This run uses the IHP SG13G2 PDK with a modified .lib file. The gates' delay, capacitance and power values were changed, so the results differ from those of the original IHP SG13G2. The other PDK files (.lef, .gds, wire RC) are unchanged.

`src/rtl/mem_arbiter.sv`:
```
// Two-port round-robin arbiter sharing one memory between the CPU core and the host/debug port.
// Each access is IDLE -> ACCESS (MEM_LAT cycles) -> DONE (one-cycle ack) -> IDLE.
module mem_arbiter #(
    parameter int unsigned AW      = 5,
    parameter int unsigned DW      = 8,
    parameter int unsigned MEM_LAT = 1
) (
    input  logic          clk,
    input  logic          rst,
    input  logic          cpu_req,
    input  logic          cpu_we,
    input  logic [AW-1:0] cpu_addr,
    input  logic [DW-1:0] cpu_wdata,
    output logic          cpu_ack,
    input  logic          host_req,
    input  logic          host_we,
    input  logic [AW-1:0] host_addr,
    input  logic [DW-1:0] host_wdata,
    output logic          host_ack,
    output logic [DW-1:0] rdata,
    output logic [AW-1:0] mem_addr,
    output logic [DW-1:0] mem_wdata,
    output logic          mem_rd,
    output logic          mem_wr,
    output logic          mem_data_e,
    input  logic [DW-1:0] mem_rdata,
    output logic          busy,
    output logic          owner
);

    localparam logic [2:0] CntInit = 3'(MEM_LAT - 1);

    typedef enum logic [1:0] {StIdle, StAccess, StDone} state_e;

    state_e     state;
    logic [2:0] cnt;
    logic       last_owner;
    logic       we_q;
    logic       any_req;
    logic       winner;

    // On a tie the requester that did not win last time gets the grant.
    always_comb begin
        any_req = cpu_req | host_req;
        if (cpu_req && host_req) begin
            winner = ~last_owner;
        end else begin
            winner = host_req;
        end
    end

    always_ff @(posedge clk or posedge rst) begin
        if (rst) begin
            state      <= StIdle;
            cnt        <= 3'd0;
            last_owner <= 1'b1;
            we_q       <= 1'b0;
            mem_addr   <= '0;
            mem_wdata  <= '0;
            rdata      <= '0;
            mem_rd     <= 1'b0;
            mem_wr     <= 1'b0;
            mem_data_e <= 1'b0;
            cpu_ack    <= 1'b0;
            host_ack   <= 1'b0;
            busy       <= 1'b0;
        end else begin
            unique case (state)
                StIdle: begin
                    if (any_req) begin
                        state      <= StAccess;
                        cnt        <= CntInit;
                        last_owner <= winner;
                        we_q       <= winner ? host_we : cpu_we;
                        mem_addr   <= winner ? host_addr : cpu_addr;
                        mem_wdata  <= winner ? host_wdata : cpu_wdata;
                        mem_rd     <= winner ? ~host_we : ~cpu_we;
                        mem_wr     <= winner ? host_we : cpu_we;
                        mem_data_e <= winner ? host_we : cpu_we;
                        busy       <= 1'b1;
                    end
                end
                StAccess: begin
                    if (cnt == 3'd0) begin
                        state      <= StDone;
                        mem_rd     <= 1'b0;
                        mem_wr     <= 1'b0;
                        mem_data_e <= 1'b0;
                        cpu_ack    <= ~last_owner;
                        host_ack   <= last_owner;
                        if (!we_q) begin
                            rdata <= mem_rdata;
                        end
                    end else begin
                        cnt <= cnt - 3'd1;
                    end
                end
                StDone: begin
                    state    <= StIdle;
                    cpu_ack  <= 1'b0;
                    host_ack <= 1'b0;
                    busy     <= 1'b0;
                end
                default: begin
                    state <= StIdle;
                end
            endcase
        end
    end

    assign owner = last_owner;

endmodule

```
`config.mk`:
```
export PLATFORM = ihp-sg13g2
export DESIGN_NAME = mem_arbiter
export DESIGN_NICKNAME = d
export VERILOG_FILES = /design/src/rtl/mem_arbiter.sv
export SDC_FILE = /design/constraint.sdc
export NUM_CORES = 1
export LEC_CHECK = 0
export BUFFER_PORTS_ARGS = -buffer_cell sg13g2_buf_2
export CORE_UTILIZATION = 54
export CTS_BUF_LIST = sg13g2_buf_2
export DETAILED_ROUTE_END_ITERATION = 8
export LIB_FILES = /design/modified/sg13g2_stdcell_typ_1p20V_25C.lib
export PLACE_DENSITY = 0.89
export SETUP_SLACK_MARGIN = 0.3
export SYNTH_ARGS = -nofsm -noshare
export SYNTH_HDL_FRONTEND = slang
export SYNTH_SLANG_ARGS = --single-unit
```
`constraint.sdc`:
```
create_clock -name clk -period 2.2 [get_ports clk]
set_input_delay 0.22 -clock clk [delete_from_list [all_inputs] [get_ports clk]]
set_output_delay 0.22 -clock clk [all_outputs]
set_load 0.01 [all_outputs]
```
`ihp-sg13g2_excerpts/config.mk`:
```
# From ihp-sg13g2/config.mk (excerpt)
# The design's config.mk overrides what is set with ?=.
export DONT_USE_CELLS += \
sg13g2_lgcp_1 \
sg13g2_sighold \
sg13g2_slgcp_1 \
sg13g2_dfrbp_2
export IO_PLACER_V ?= Metal2
export IO_PLACER_H ?= Metal3
export MIN_ROUTING_LAYER    ?= Metal2
export MAX_ROUTING_LAYER    ?= Metal5
```
`ihp-sg13g2_excerpts/tech.lef`:
```
# From ihp-sg13g2/lef/sg13g2_tech.lef (excerpt)
LAYER Metal2
  TYPE ROUTING ;
  DIRECTION VERTICAL ;
  PITCH 0.48 ;
  WIDTH 0.20 ;
END Metal2
LAYER Metal3
  TYPE ROUTING ;
  DIRECTION HORIZONTAL ;
  PITCH 0.42 ;
  WIDTH 0.20 ;
END Metal3
LAYER Metal4
  TYPE ROUTING ;
  DIRECTION VERTICAL ;
  PITCH 0.48 ;
  WIDTH 0.20 ;
END Metal4
LAYER Metal5
  TYPE ROUTING ;
  DIRECTION HORIZONTAL ;
  PITCH 0.42 ;
  WIDTH 0.20 ;
END Metal5
# From ihp-sg13g2/lef/sg13g2_stdcell.lef (excerpt)
SITE CoreSite
  CLASS CORE ;
  SIZE 0.48 BY 3.78 ;
END CoreSite
```
`ihp-sg13g2_excerpts/setRC.tcl`:
```
# From ihp-sg13g2/setRC.tcl (excerpt)
# Resistance in kohm and capacitance in pF, per um of wire. Final timing uses extracted values instead.
set_layer_rc -layer Metal2 -resistance 2.53519E-03 -capacitance 1.69121E-04
set_layer_rc -layer Metal3 -resistance 1.54329E-03 -capacitance 1.82832E-04
set_layer_rc -layer Metal4 -resistance 6.31424E-04 -capacitance 1.66454E-04
set_layer_rc -layer Metal5 -resistance 6.84051E-04 -capacitance 8.57431E-05
set_wire_rc -signal -resistance 2.07259E-03 -capacitance 1.73072E-04
set_wire_rc -clock -resistance 2.48603E-03 -capacitance 1.44812E-04
```
`ihp-sg13g2_excerpts/modified/cells.lib`:
```
/* Modified .lib (not the original IHP SG13G2 values) */
/* Excerpt of the modified library that the flow read. It holds, for a selection of cell families,
   the type with the most instances after synthesis of run 1. Some cells of the worst setup path
   after synthesis of run 1 are included. Delay tables are given for some arcs of that path, cut to
   the rows and columns near its slews and loads. Of an arc's conditions, only those that set its
   delay on the path are kept. The other tables are samples, cut to their first index points. Other
   cells, attributes and tables are omitted. */
/* /design/modified/sg13g2_stdcell_typ_1p20V_25C.lib (modified) */
library (sg13g2_stdcell_typ_1p20V_25C) {
  delay_model : table_lookup;
  capacitive_load_unit (1,pf);
  leakage_power_unit : "1pW";
  time_unit : "1ns";
  voltage_unit : "1V";
  input_threshold_pct_fall : 50;
  input_threshold_pct_rise : 50;
  nom_voltage : 1.2;
  output_threshold_pct_fall : 50;
  output_threshold_pct_rise : 50;
  slew_lower_threshold_pct_fall : 20;
  slew_lower_threshold_pct_rise : 20;
  slew_upper_threshold_pct_fall : 80;
  slew_upper_threshold_pct_rise : 80;
  power_lut_template (POWER_7x7ds1) {
    variable_1 : input_transition_time;
    variable_2 : total_output_net_capacitance;
  }
  lu_table_template (TIMING_DELAY_7x7ds1) {
    variable_1 : input_net_transition;
    variable_2 : total_output_net_capacitance;
  }
  power_lut_template (passive_POWER_7x1ds1) {
    variable_1 : input_transition_time;
  }
  cell (sg13g2_a21o_1) {
    area : 12.7008;
    cell_leakage_power : 126.637;
    pin (X) {
      direction : "output";
      function : "((A1*A2)+B1)";
      timing () {
        related_pin : "A1";
        timing_sense : positive_unate;
        timing_type : combinational;
        cell_rise (TIMING_DELAY_7x7ds1) {
          index_1 ("0.0186, 0.0966, 0.174");
          index_2 ("0.001, 0.0234, 0.039");
          values ( \
            "0.0686534, 0.128741, 0.166152", \
            "0.0991465, 0.15934, 0.196733", \
            "0.120757, 0.181905, 0.219327" \
          );
        }
      }
    }
    pin (A1) {
      direction : "input";
      capacitance : 0.00391332;
    }
    pin (A2) {
      direction : "input";
      capacitance : 0.00404257;
    }
    pin (B1) {
      direction : "input";
      capacitance : 0.00378955;
    }
  }
  cell (sg13g2_and3_1) {
    area : 12.7008;
    cell_leakage_power : 173.061;
    pin (X) {
      direction : "output";
      function : "(A*B*C)";
      timing () {
        related_pin : "A";
        timing_sense : positive_unate;
        timing_type : combinational;
        cell_rise (TIMING_DELAY_7x7ds1) {
          index_1 ("0.0186, 0.0966, 0.174");
          index_2 ("0.001, 0.0234, 0.039");
          values ( \
            "0.0925974, 0.170473, 0.215755", \
            "0.125351, 0.203753, 0.249331", \
            "0.149194, 0.229177, 0.274778" \
          );
        }
      }
    }
    pin (A) {
      direction : "input";
      capacitance : 0.00352465;
    }
    pin (B) {
      direction : "input";
      capacitance : 0.00349503;
    }
    pin (C) {
      direction : "input";
      capacitance : 0.00350625;
    }
  }
  cell (sg13g2_buf_2) {
    area : 9.072;
    pin (X) {
      direction : "output";
      function : "A";
      timing () {
        related_pin : "A";
        timing_sense : positive_unate;
        timing_type : combinational;
        cell_rise (TIMING_DELAY_7x7ds1) {
          index_1 ("0.0186, 0.0966");
          index_2 ("0.001, 0.0468");
          values ( \
            "0.0476581, 0.107272", \
            "0.0794821, 0.140015" \
          );
        }
      }
    }
    pin (A) {
      direction : "input";
      capacitance : 0.00261926;
    }
  }
  cell (sg13g2_buf_8) {
    area : 23.5872;
    cell_leakage_power : 1115.23;
    pin (X) {
      direction : "output";
      function : "A";
      timing () {
        related_pin : "A";
        timing_sense : positive_unate;
        timing_type : combinational;
        cell_rise (TIMING_DELAY_7x7ds1) {
          index_1 ("0.0186, 0.0966, 0.174");
          index_2 ("0.001, 0.1872, 0.312");
          values ( \
            "0.0474898, 0.109404, 0.146691", \
            "0.0796267, 0.142541, 0.179701", \
            "0.100535, 0.165118, 0.202198" \
          );
        }
      }
    }
    pin (A) {
      direction : "input";
      capacitance : 0.00856578;
    }
  }
  cell (sg13g2_dfrbpq_1) {
    area : 48.9888;
    cell_leakage_power : 571.778;
    pin (Q) {
      direction : "output";
      function : "IQ";
      timing () {
        related_pin : "CLK";
        timing_sense : non_unate;
        timing_type : rising_edge;
        cell_rise (TIMING_DELAY_7x7ds1) {
          index_1 ("0.0186, 0.0966, 0.174");
          index_2 ("0.001, 0.0234, 0.039");
          values ( \
            "0.109418, 0.155089, 0.18541", \
            "0.135718, 0.181791, 0.212194", \
            "0.153686, 0.199675, 0.23007" \
          );
        }
      }
    }
    pin (CLK) {
      direction : "input";
      capacitance : 0.00290816;
      internal_power () {
        rise_power (passive_POWER_7x1ds1) {
          index_1 ("0.0186, 0.0966");
          values ( \
            "0.0210994, 0.0203616" \
          );
        }
      }
    }
    pin (D) {
      direction : "input";
      capacitance : 0.0014906;
    }
    pin (RESET_B) {
      direction : "input";
      capacitance : 0.00534099;
    }
    ff (IQ,IQN) {
      clear : "RESET_B'";
      clocked_on : "CLK";
      next_state : "D";
    }
  }
  cell (sg13g2_inv_1) {
    area : 5.4432;
    cell_leakage_power : 53.5527;
    pin (Y) {
      direction : "output";
      function : "!(A)";
      timing () {
        related_pin : "A";
        timing_sense : negative_unate;
        timing_type : combinational;
        cell_fall (TIMING_DELAY_7x7ds1) {
          index_1 ("0.0186, 0.0966");
          index_2 ("0.001, 0.0234");
          values ( \
            "0.0167024, 0.0606045", \
            "0.0333347, 0.098994" \
          );
        }
      }
    }
    pin (A) {
      direction : "input";
      capacitance : 0.00358431;
    }
  }
  cell (sg13g2_mux2_1) {
    area : 18.144;
    cell_leakage_power : 411.386;
    pin (X) {
      direction : "output";
      function : "(!S*A0)+(S*A1)";
      timing () {
        related_pin : "A1";
        timing_sense : positive_unate;
        timing_type : combinational;
        cell_fall (TIMING_DELAY_7x7ds1) {
          index_1 ("0.0186, 0.0966");
          index_2 ("0.001, 0.0234");
          values ( \
            "0.0969935, 0.171768", \
            "0.128675, 0.204437" \
          );
        }
      }
      timing () {
        related_pin : "S";
        timing_sense : negative_unate;
        timing_type : combinational;
        when : "(A0 * !A1)";
        cell_fall (TIMING_DELAY_7x7ds1) {
          index_1 ("0.0186, 0.0966");
          index_2 ("0.001, 0.0234, 0.039");
          values ( \
            "0.138607, 0.204684, 0.240811", \
            "0.171992, 0.237997, 0.274246" \
          );
        }
      }
      internal_power () {
        related_pin : "S";
        rise_power (POWER_7x7ds1) {
          index_1 ("0.0186, 0.0966, 0.174");
          index_2 ("0.001, 0.0234");
          values ( \
            "0.0145228, 0.0151318", \
            "0.0143767, 0.0149548", \
            "0.0143268, 0.0147916" \
          );
        }
      }
    }
    pin (A0) {
      direction : "input";
      capacitance : 0.0035313;
    }
    pin (A1) {
      direction : "input";
      capacitance : 0.00366345;
    }
    pin (S) {
      direction : "input";
      capacitance : 0.00641389;
    }
  }
  cell (sg13g2_nand3_1) {
    area : 9.072;
    cell_leakage_power : 85.4411;
    pin (Y) {
      direction : "output";
      function : "!(A*B*C)";
      timing () {
        related_pin : "A";
        timing_sense : negative_unate;
        timing_type : combinational;
        cell_rise (TIMING_DELAY_7x7ds1) {
          index_1 ("0.0186, 0.0966");
          index_2 ("0.001, 0.0234, 0.039");
          values ( \
            "0.0215196, 0.0750852, 0.111406", \
            "0.0414071, 0.111189, 0.148677" \
          );
        }
      }
    }
    pin (A) {
      direction : "input";
      capacitance : 0.0037437;
    }
    pin (B) {
      direction : "input";
      capacitance : 0.00391234;
    }
    pin (C) {
      direction : "input";
      capacitance : 0.00387292;
    }
  }
  cell (sg13g2_nor2_1) {
    area : 7.2576;
    cell_leakage_power : 72.1434;
    pin (Y) {
      direction : "output";
      function : "!(A+B)";
      timing () {
        related_pin : "A";
        timing_sense : negative_unate;
        timing_type : combinational;
        cell_rise (TIMING_DELAY_7x7ds1) {
          index_1 ("0.0186, 0.0966, 0.174");
          index_2 ("0.001, 0.0234, 0.039");
          values ( \
            "0.0260077, 0.107209, 0.162872", \
            "0.0406786, 0.126505, 0.182355", \
            "0.0486502, 0.143342, 0.199904" \
          );
        }
      }
    }
    pin (A) {
      direction : "input";
      capacitance : 0.00422655;
    }
    pin (B) {
      direction : "input";
      capacitance : 0.00405749;
    }
  }
  cell (sg13g2_o21ai_1) {
    area : 9.072;
    cell_leakage_power : 98.7792;
    pin (Y) {
      direction : "output";
      function : "!((A1+A2)*B1)";
      timing () {
        related_pin : "A1";
        timing_sense : negative_unate;
        timing_type : combinational;
        cell_rise (TIMING_DELAY_7x7ds1) {
          index_1 ("0.0186, 0.0966");
          index_2 ("0.001, 0.0234");
          values ( \
            "0.0394365, 0.13194", \
            "0.0562555, 0.151059" \
          );
        }
      }
      internal_power () {
        related_pin : "B1";
        rise_power (POWER_7x7ds1) {
          index_1 ("0.0186, 0.0966, 0.174");
          index_2 ("0.001, 0.0234, 0.039");
          values ( \
            "0.00238207, 0.00310443, 0.00309371", \
            "0.00216635, 0.00277245, 0.00282726", \
            "0.00237491, 0.00256898, 0.00276077" \
          );
        }
      }
    }
    pin (A1) {
      direction : "input";
      capacitance : 0.00448416;
    }
    pin (A2) {
      direction : "input";
      capacitance : 0.004443;
    }
    pin (B1) {
      direction : "input";
      capacitance : 0.00426881;
    }
  }
  cell (sg13g2_or3_2) {
    area : 14.5152;
    cell_leakage_power : 262.393;
    pin (X) {
      direction : "output";
      function : "(A+B+C)";
      timing () {
        related_pin : "A";
        timing_sense : positive_unate;
        timing_type : combinational;
        cell_rise (TIMING_DELAY_7x7ds1) {
          index_1 ("0.0186, 0.0966");
          index_2 ("0.001, 0.0468");
          values ( \
            "0.0446812, 0.0888756", \
            "0.070947, 0.115565" \
          );
        }
      }
    }
    pin (A) {
      direction : "input";
      capacitance : 0.00346482;
    }
    pin (B) {
      direction : "input";
      capacitance : 0.00337886;
    }
    pin (C) {
      direction : "input";
      capacitance : 0.00321159;
    }
  }
}
```
(results with the modified .lib)
# Use of the excerpt's cells after synthesis of run 1
# synth_cell_usage
lib_cell,count,area_um2
mux2_1,36,653.2
dfrbpq_1,33,1616.6
o21ai_1,9,81.6
nand3_1,8,72.6
inv_1,5,27.2
nor2_1,3,21.8
buf_8,2,47.2
or3_2,1,14.5
a21o_1,1,12.7
and3_1,1,12.7
buf_2,1,9.1
other types (9),11,117.9
total,111,2687.1

# Worst setup path after synthesis of run 1, arc by arc
# OpenSTA, ideal clock, no wires.
# synth_launch
path_kind,in2reg
port_arrival_ns,0.2200
# synth_path_arcs
lib_cell,pins,edges,in_slew_ns,fanout,load_pF,arc_delay_ns,out_arrival_ns
inv_1,A -> Y,rise -> fall,0.0000,1,0.0044,0.0185,0.2385
o21ai_1,A1 -> Y,fall -> rise,0.0139,1,0.0027,0.0453,0.2838
buf_2,A -> X,rise -> rise,0.0385,6,0.0411,0.1081,0.3920
buf_8,A -> X,rise -> rise,0.0792,10,0.0623,0.0931,0.4851
mux2_1,S -> X,rise -> fall,0.0393,1,0.0036,0.1552,0.6402
mux2_1,A1 -> X,fall -> fall,0.0365,1,0.0015,0.1059,0.7462
# synth_path_end
arrival_time_ns,0.7462
t_required_ns,2.1147
slack_ns,1.3686

(results with the modified .lib)
==> results of run 1 <==
==> per-stage QoR <==
step	utilization [%]	setup slack, ns	cell area [sq um]	hold WS [ns]	std cells
finish	71.9	1.09	3430	0.193	197
global route	71.9	1.01	3430	0.171	197
CTS	71.9	1.08	3430	0.186	197
detailed placement	68.8	0.925	3280	0.200	181
global placement	68.8	0.958	3280	0.195	181
floorplan	-	1.36	2690	0.187	111
==> per-layer routing <==
metal	global-route usage (%)	vias to the layer above	wire length [microns]	part of all wire, %
Metal1	-	581	-	-
Metal2	19.2	524	3120	57
Metal3	10.3	18	2250	41
Metal4	0	0	89	1.6
Metal5	0	-	0	0
==> synthesized netlist by cell type <==
| master | instances |
|---|---|
| a21oi_1 | 1 |
| and3_1 | 1 |
| dfrbpq_1 | 33 |
| nor2_2 | 1 |
| buf_8 | 2 |
| or3_2 | 1 |
| nand2_2 | 1 |
| nand2_1 | 1 |
| buf_1 | 1 |
| inv_1 | 5 |
| nor2_1 | 3 |
| and2_1 | 1 |
| nand3_1 | 8 |
| nor3_2 | 2 |
| mux2_1 | 36 |
| nor2b_2 | 1 |
| o21ai_1 | 9 |
| nand2b_1 | 2 |
| a21o_1 | 1 |
| buf_2 | 1 |
==> worst paths after layout <==
kind	slack, ns	depth (start not counted)	endpoint
min	0.19	2	rdata[7]$_DFFE_PP0P_
max in group asynchronous	1.49	4	mem_wdata[0]$_DFFE_PP0P_
max	1.09	4	mem_addr[2]$_DFFE_PP0P_
min reg2reg	0.21	2	cpu_ack$_DFFE_PP0P_
min in group asynchronous	0.30	2	mem_wdata[1]$_DFFE_PP0P_
max reg2reg	1.09	4	mem_addr[2]$_DFFE_PP0P_
==> power by group through the flow <==
stage | logic (mW) | registers (mW) | clock network [mW]
floorplan | 0.556 | 2.41 | 0
global placement | 0.887 | 2.37 | 0
detailed placement | 0.913 | 2.38 | 0
CTS | 0.916 | 2.36 | 0.357
global route | 0.961 | 2.38 | 0.382
finish | 0.906 | 2.36 | 0.354
==> worst reg2reg max path, stage by stage (launching register included) <==
cell and delay, ns:
dfrbpq_1 0.14, o21ai_1 0.28, buf_1 0.27, mux2_1 0.22
mux2_1 0.12
==> registers in the layout, summed over array words and instances (netlist names), 2 cells and up <==
register and flops:
rdata 8, mem_wdata 8, state 2, cnt 3
mem_addr 5
==> cell type report <==
cell class	instances	area [sq um]
inverters	5	27.2
flip-flops and latches	33	1620
repair buffers	74	659
multi-input cells	69	980
fillers	216	1340
clock buffers	16	145
==> logic make-up after synthesis <==
| group | count (synthesis) | share of synthesized area (%) |
|---|---|---|
| AOI/OAI and AO/OA | 11 | 3.85 |
| buffers and inverters | 9 | 3.38 |
| DFF | 33 | 60.2 |
| muxes | 36 | 24.3 |
| and+or+nand+nor | 22 | 8.31 |
==> out/qor.yml, run 1 <==
die-height_microns: 106
pwr-share-comb_pct: 25.0
numPortBuffers: 67
seqPwrFrac_pct: 65.2
fin_skew_ns: 0.00780
seq_area_frac_synth_pct: 60.2
period_needed_ns: 1.11
syn-cell-area_sq_um: 2690
io_pins: 68
die_x_microns: 106
critPathMaxFanout: 8
final.period_utilization_pct: 50.4
core_region_area_sq_um: 4770
timing.final.hold_violations: 0
clkSinkCount: 33
cp_top_family: "multiplexers"
cpMostUsedCell: "mux2_1"
worst_setup_path_end_kind: "flip-flop"
power-per-cell-area_nw_per_um2: 1060
crit_path_start_kind: "flip-flop"
drv_cap: 0
wl_microns: 5460
avgViaCountPerCell: 5.70
clk_pin_slew_ns: 0.05
grt_max_degree: 9
hold_buffers: 0
drt_iter0_drc: 77
rsz0062_at_grt: "no"
clockPowerShare_pct: 9.8
switchingPower_mw: 0.576
hold_path_startpoint: "mem_rdata[7]"
timing.setup.tns_ns: 0
numCtsBuffers: 9
leakage_nw: 136
syn_to_final_growth_pct: 27.5
cpMaxStageDelayCell: "o21ai_1"
antenna_found_initial: 0
p_sw_share_pct: 15.9
clock_latency_ns: 0.20
run_status: "completed"
fmax_mhz: 901
crit_path_max_incr_delay_ns: 0.28
final_cell_mix: "83 x buf_2, 36 x mux2_1, 33 x dfrbpq_1"
htreeDepth: 3
gr-total-overflow: 0
grtUsageTotal_pct: 7.08
arrival_ns: 1.22
syn_nets: 151
cts_resized: 0
netlist-cell-type-count: 20
critical_path.startpoint: "owner$_DFFE_PP1P_"
p_int_mw: 3.04
maxSlewViolCount: 0
drv_fanout: 0
grt_pass1_vias: 1208
r2r_start: "owner$_DFFE_PP1P_"
synth.largest_area_cell: "dfrbpq_1"
drt_first_pass_iters: 4
cts.path.max_buffers: 2
ys_ff_latch: 33
synth_area_leaders: "dfrbpq_1 60%, mux2_1 24%, o21ai_1 3.0%"
place_congestion: 0.561
total_power_mw: 3.62
drive_above_1_share_pct: 45.2
worstMarginPinSlew_ns: 0.351
syn_avg_cell_area_sq_um: 24.2
rows: 18
crit_buf_inv: 1
vias: 1123
grt_pass1_wl_microns: 8300
drcViolationCount: 0
netlist_instances: 111
netlist.area_leader.share_pct: 60.2
setup_violations: 0
final_common_cell: "buf_2"
hpwl_microns: 4470
cp_cell_sequence: "o21ai_1, buf_1, mux2_1, mux2_1"
wl_per_cell_microns: 27.7
post-cts-setup-buffers: 0
min_path_type: "in2reg"
tap_cells: 0
cts_tree: "done"
nets: 232
dieArea_sq_um: 11100
antenna-diode-count: 0
cp.required_ns: 2.31
ant_nets: 0
relSlewSlack_pct: 86.0
yosysWarnings: 1
ir_worst_vdd_mv: 4.89
critical_path_class: "reg2reg"
start_util_pct: 56.4
root_buffer: "buf_2"
Power figures use the tool's default switching activity.
==> inputs of run 2 (changes only) <==
--- a/config.mk
+++ b/config.mk
@@ -5,12 +5,13 @@
 export SDC_FILE = /design/constraint.sdc
 export NUM_CORES = 1
 export LEC_CHECK = 0
+export ABC_AREA = 1
 export BUFFER_PORTS_ARGS = -buffer_cell sg13g2_buf_2
-export CORE_UTILIZATION = 54
+export CORE_UTILIZATION = 46
 export CTS_BUF_LIST = sg13g2_buf_2
 export DETAILED_ROUTE_END_ITERATION = 8
 export LIB_FILES = /design/modified/sg13g2_stdcell_typ_1p20V_25C.lib
-export PLACE_DENSITY = 0.89
+export PLACE_DENSITY = 0.78
 export SETUP_SLACK_MARGIN = 0.3
 export SYNTH_ARGS = -nofsm -noshare
 export SYNTH_HDL_FRONTEND = slang
==> constraint.sdc (replaced) <==
create_clock -name clk -period 0.89 [get_ports clk]
set_input_delay 0.089 -clock clk [delete_from_list [all_inputs] [get_ports clk]]
set_output_delay 0.089 -clock clk [all_outputs]
set_load 0.01 [all_outputs]
(results with the modified .lib)
==> run 2 against run 1 <==
Via count is 38% higher. Global-route usage is 0.28 points lower. Final cell count is 59% higher. Flip-flop and latch count stayed put. Non-clock buffer count is 27 higher. Setup slack worse by 0.81 ns. Critical path type unchanged.
==> out/qor.yml, run 2 <==
run_status: "completed"
clkSinkCount: 33
dieArea_sq_um: 13400
drv_cap: 0
p_sw_share_pct: 19.8
grtUsageTotal_pct: 6.80
final.period_utilization_pct: 68.0
top_regs: "mem_wdata: 8 flops, rdata: 8 flops, mem_addr: 5 flops"
drt_first_pass_iters: 4
rsz0062_at_grt: "yes"
die-height_microns: 116
seq_area_frac_synth_pct: 53.8
stdcell_area_sq_um: 4180
gr-total-overflow: 0
grt_pass1_vias: 1640
antenna-diode-count: 0
leakage_nw: 198
drv_fanout: 0
switchingPower_mw: 1.95
seqPwrFrac_pct: 60.2
period_needed_ns: 0.605
synth.largest_area_cell: "dfrbpq_1"
ir_worst_vdd_mv: 27.1
netlist_instances: 203
hpwl_microns: 4880
wl_metal2_microns: 3940
p_int_mw: 7.91
pwr-share-comb_pct: 31.0
wl_microns: 6730
yosysMostFrequentCell: "nor2_1"
metal3_length_microns: 2730
fmax_mhz: 1650
wl_metal4_microns: 63
grt_max_degree: 9
drcViolationCount: 0
timing.final.hold_violations: 0
critPathMaxFanout: 5
grt_pass1_wl_microns: 10200
clockPowerShare_pct: 8.8
maxSlewViolCount: 0
power-per-cell-area_nw_per_um2: 2360
avgViaCountPerCell: 4.97
wl_per_cell_microns: 21.5
yosysWarnings: 1
synth_area_leaders: "dfrbpq_1 54%, nor2_1 16%, nor3_1 8.4%"
min_path_type: "in2reg"
io_pins: 68
synthTopCellsByCount: "65 x nor2_1, 33 x dfrbpq_1, 28 x nor3_1, 22 x inv_1, 18 x nor2b_1"
syn-cell-area_sq_um: 3010
tap_cells: 0
place_congestion: 0.529
timing.setup.tns_ns: 0
worstMarginPinSlew_ns: 0.208
root_buffer: "buf_2"
arrival_ns: 0.73
setup_violations: 0
syn_avg_cell_area_sq_um: 14.8
numPortBuffers: 67
final_cell_mix: "88 x buf_2, 64 x nor2_1, 28 x dfrbpq_1"
netlist-cell-type-count: 21
ant_nets: 0
drive_above_1_share_pct: 40.9
cts.path.max_buffers: 2
core_region_area_sq_um: 6360
clk_pin_slew_ns: 0.05
nFillCells: 338
ys.flop_type: "dfrbpq_1"
worst_setup_path_end_kind: "flip-flop"
cts_tree: "done"
placedCellCount: 276
drt_iter0_drc: 44
ys_ff_latch: 33
vias: 1555
numCtsBuffers: 9
crit_path_start_kind: "flip-flop"
postPlaceCellArea_sq_um: 3620
die_x_microns: 116
cp.required_ns: 1.01
relSlewSlack_pct: 91.7
htreeDepth: 3
start_util_pct: 47.2
layoutNonFillerInstCount: 313
critical_path_class: "reg2reg"
antenna_found_initial: 0
final_common_cell: "buf_2"
syn_nets: 243
netlist.area_leader.share_pct: 53.8
fin_skew_ns: 0.00766
nets: 348
rows: 21
syn_to_final_growth_pct: 38.9
clock_latency_ns: 0.20
## run 2: changes by cell type after synthesis, sizes merged, moves of 3 or more
| cell | change |
|---|---|
| nor2 | +67 |
| mux2 | -36 |
| nor3 | +27 |
| inv | +20 |
| nor2b | +18 |
| nand2 | +8 |
| nand3 | -8 |
| o21ai | -4 |
| buf | +3 |
## run 2: worst paths after layout
path,depth (start not counted),slack [ns],endpoint,from
worst max-delay path,7,0.29,rdata[7]$_DFFE_PP0P_,cnt[1]$_DFFE_PP0P_
worst min-delay path,3,0.02,rdata[6]$_DFFE_PP0P_,mem_rdata[6]
worst max register to register,7,0.29,rdata[7]$_DFFE_PP0P_,cnt[1]$_DFFE_PP0P_
worst min register to register,2,0.21,rdata[0]$_DFFE_PP0P_,rdata[0]$_DFFE_PP0P_
max in group asynchronous,3,0.55,cnt[2]$_DFFE_PP0P_,rst
min in group asynchronous,2,0.09,we_q$_DFFE_PP0P_,rst
## run 2: per-stage QoR
| stage | setup WS [ns] | hold slack, ns | utilization, % | total power, mW |
|---|---|---|---|---|
| after global placement | 0.202 | 0.200 | 56.9 | 8.33 |
| final | 0.285 | 0.0162 | 65.6 | 9.86 |
| after floorplan | 0.304 | 0.164 | - | 7.52 |
| after detailed placement | 0.181 | 0.201 | 56.9 | 8.37 |
| after CTS | 0.295 | 0.00532 | 62.4 | 9.59 |
| after global routing | 0.254 | -0.000336 | 65.6 | 10.2 |
## run 2: cell type report
type	instances	area, sq um	area share [%]
sequential	33	1630	38.9
inverter	25	151	3.61
timing repair buffer	101	1020	24.5
clock buffer	16	145	3.48
multi-input combinational	138	1230	29.5
## run 2: layer usage
metal | vias up | GRT usage (%) | share of wire (%)
Metal1 | 863 | - | -
Metal3 | 21 | 10.4 | 41
Metal5 | - | 0 | 0
Metal4 | 0 | 0.0702 | 0.94
Metal2 | 671 | 17.7 | 58
## run 2: worst max-delay path, cell delays in order, from the launching register on
cell and delay (ns):
dfrbpq_2 0.15, nor2_2 0.07, nand2_2 0.06, nor2_2 0.06, nand2_2 0.05, buf_4 0.08
nor2_1 0.05, nor2_1 0.02
## run 2: power groups by stage
stage | clock, mW | combinational, mW | sequential (mW)
floorplan | 0 | 1.50 | 6.02
global placement | 0 | 2.38 | 5.94
detailed placement | 0 | 2.42 | 5.95
CTS | 0.883 | 2.77 | 5.94
global route | 0.949 | 3.29 | 5.99
finish | 0.868 | 3.05 | 5.93
## run 2: logic make-up (layout without fill, tap and decap cells)
kind of cell           after synthesis  count (layout)  synth area share [%]
buffers and inverters               32             142                  8.21
AOI/OAI and AO/OA                    6               6                  1.81
and+or+nand+nor                    132             132                  36.2
DFF                                 33              33                  53.8
## run 2: timing repair
item | in CTS | in global routing
hold endpoints to repair | 0 | 4
setup buffers | 16 | 1
resized for setup | 19 | 19
endpoints found under the setup margin | 26 | 31
pin swaps | 8 | 3
hold buffers | 0 | 4
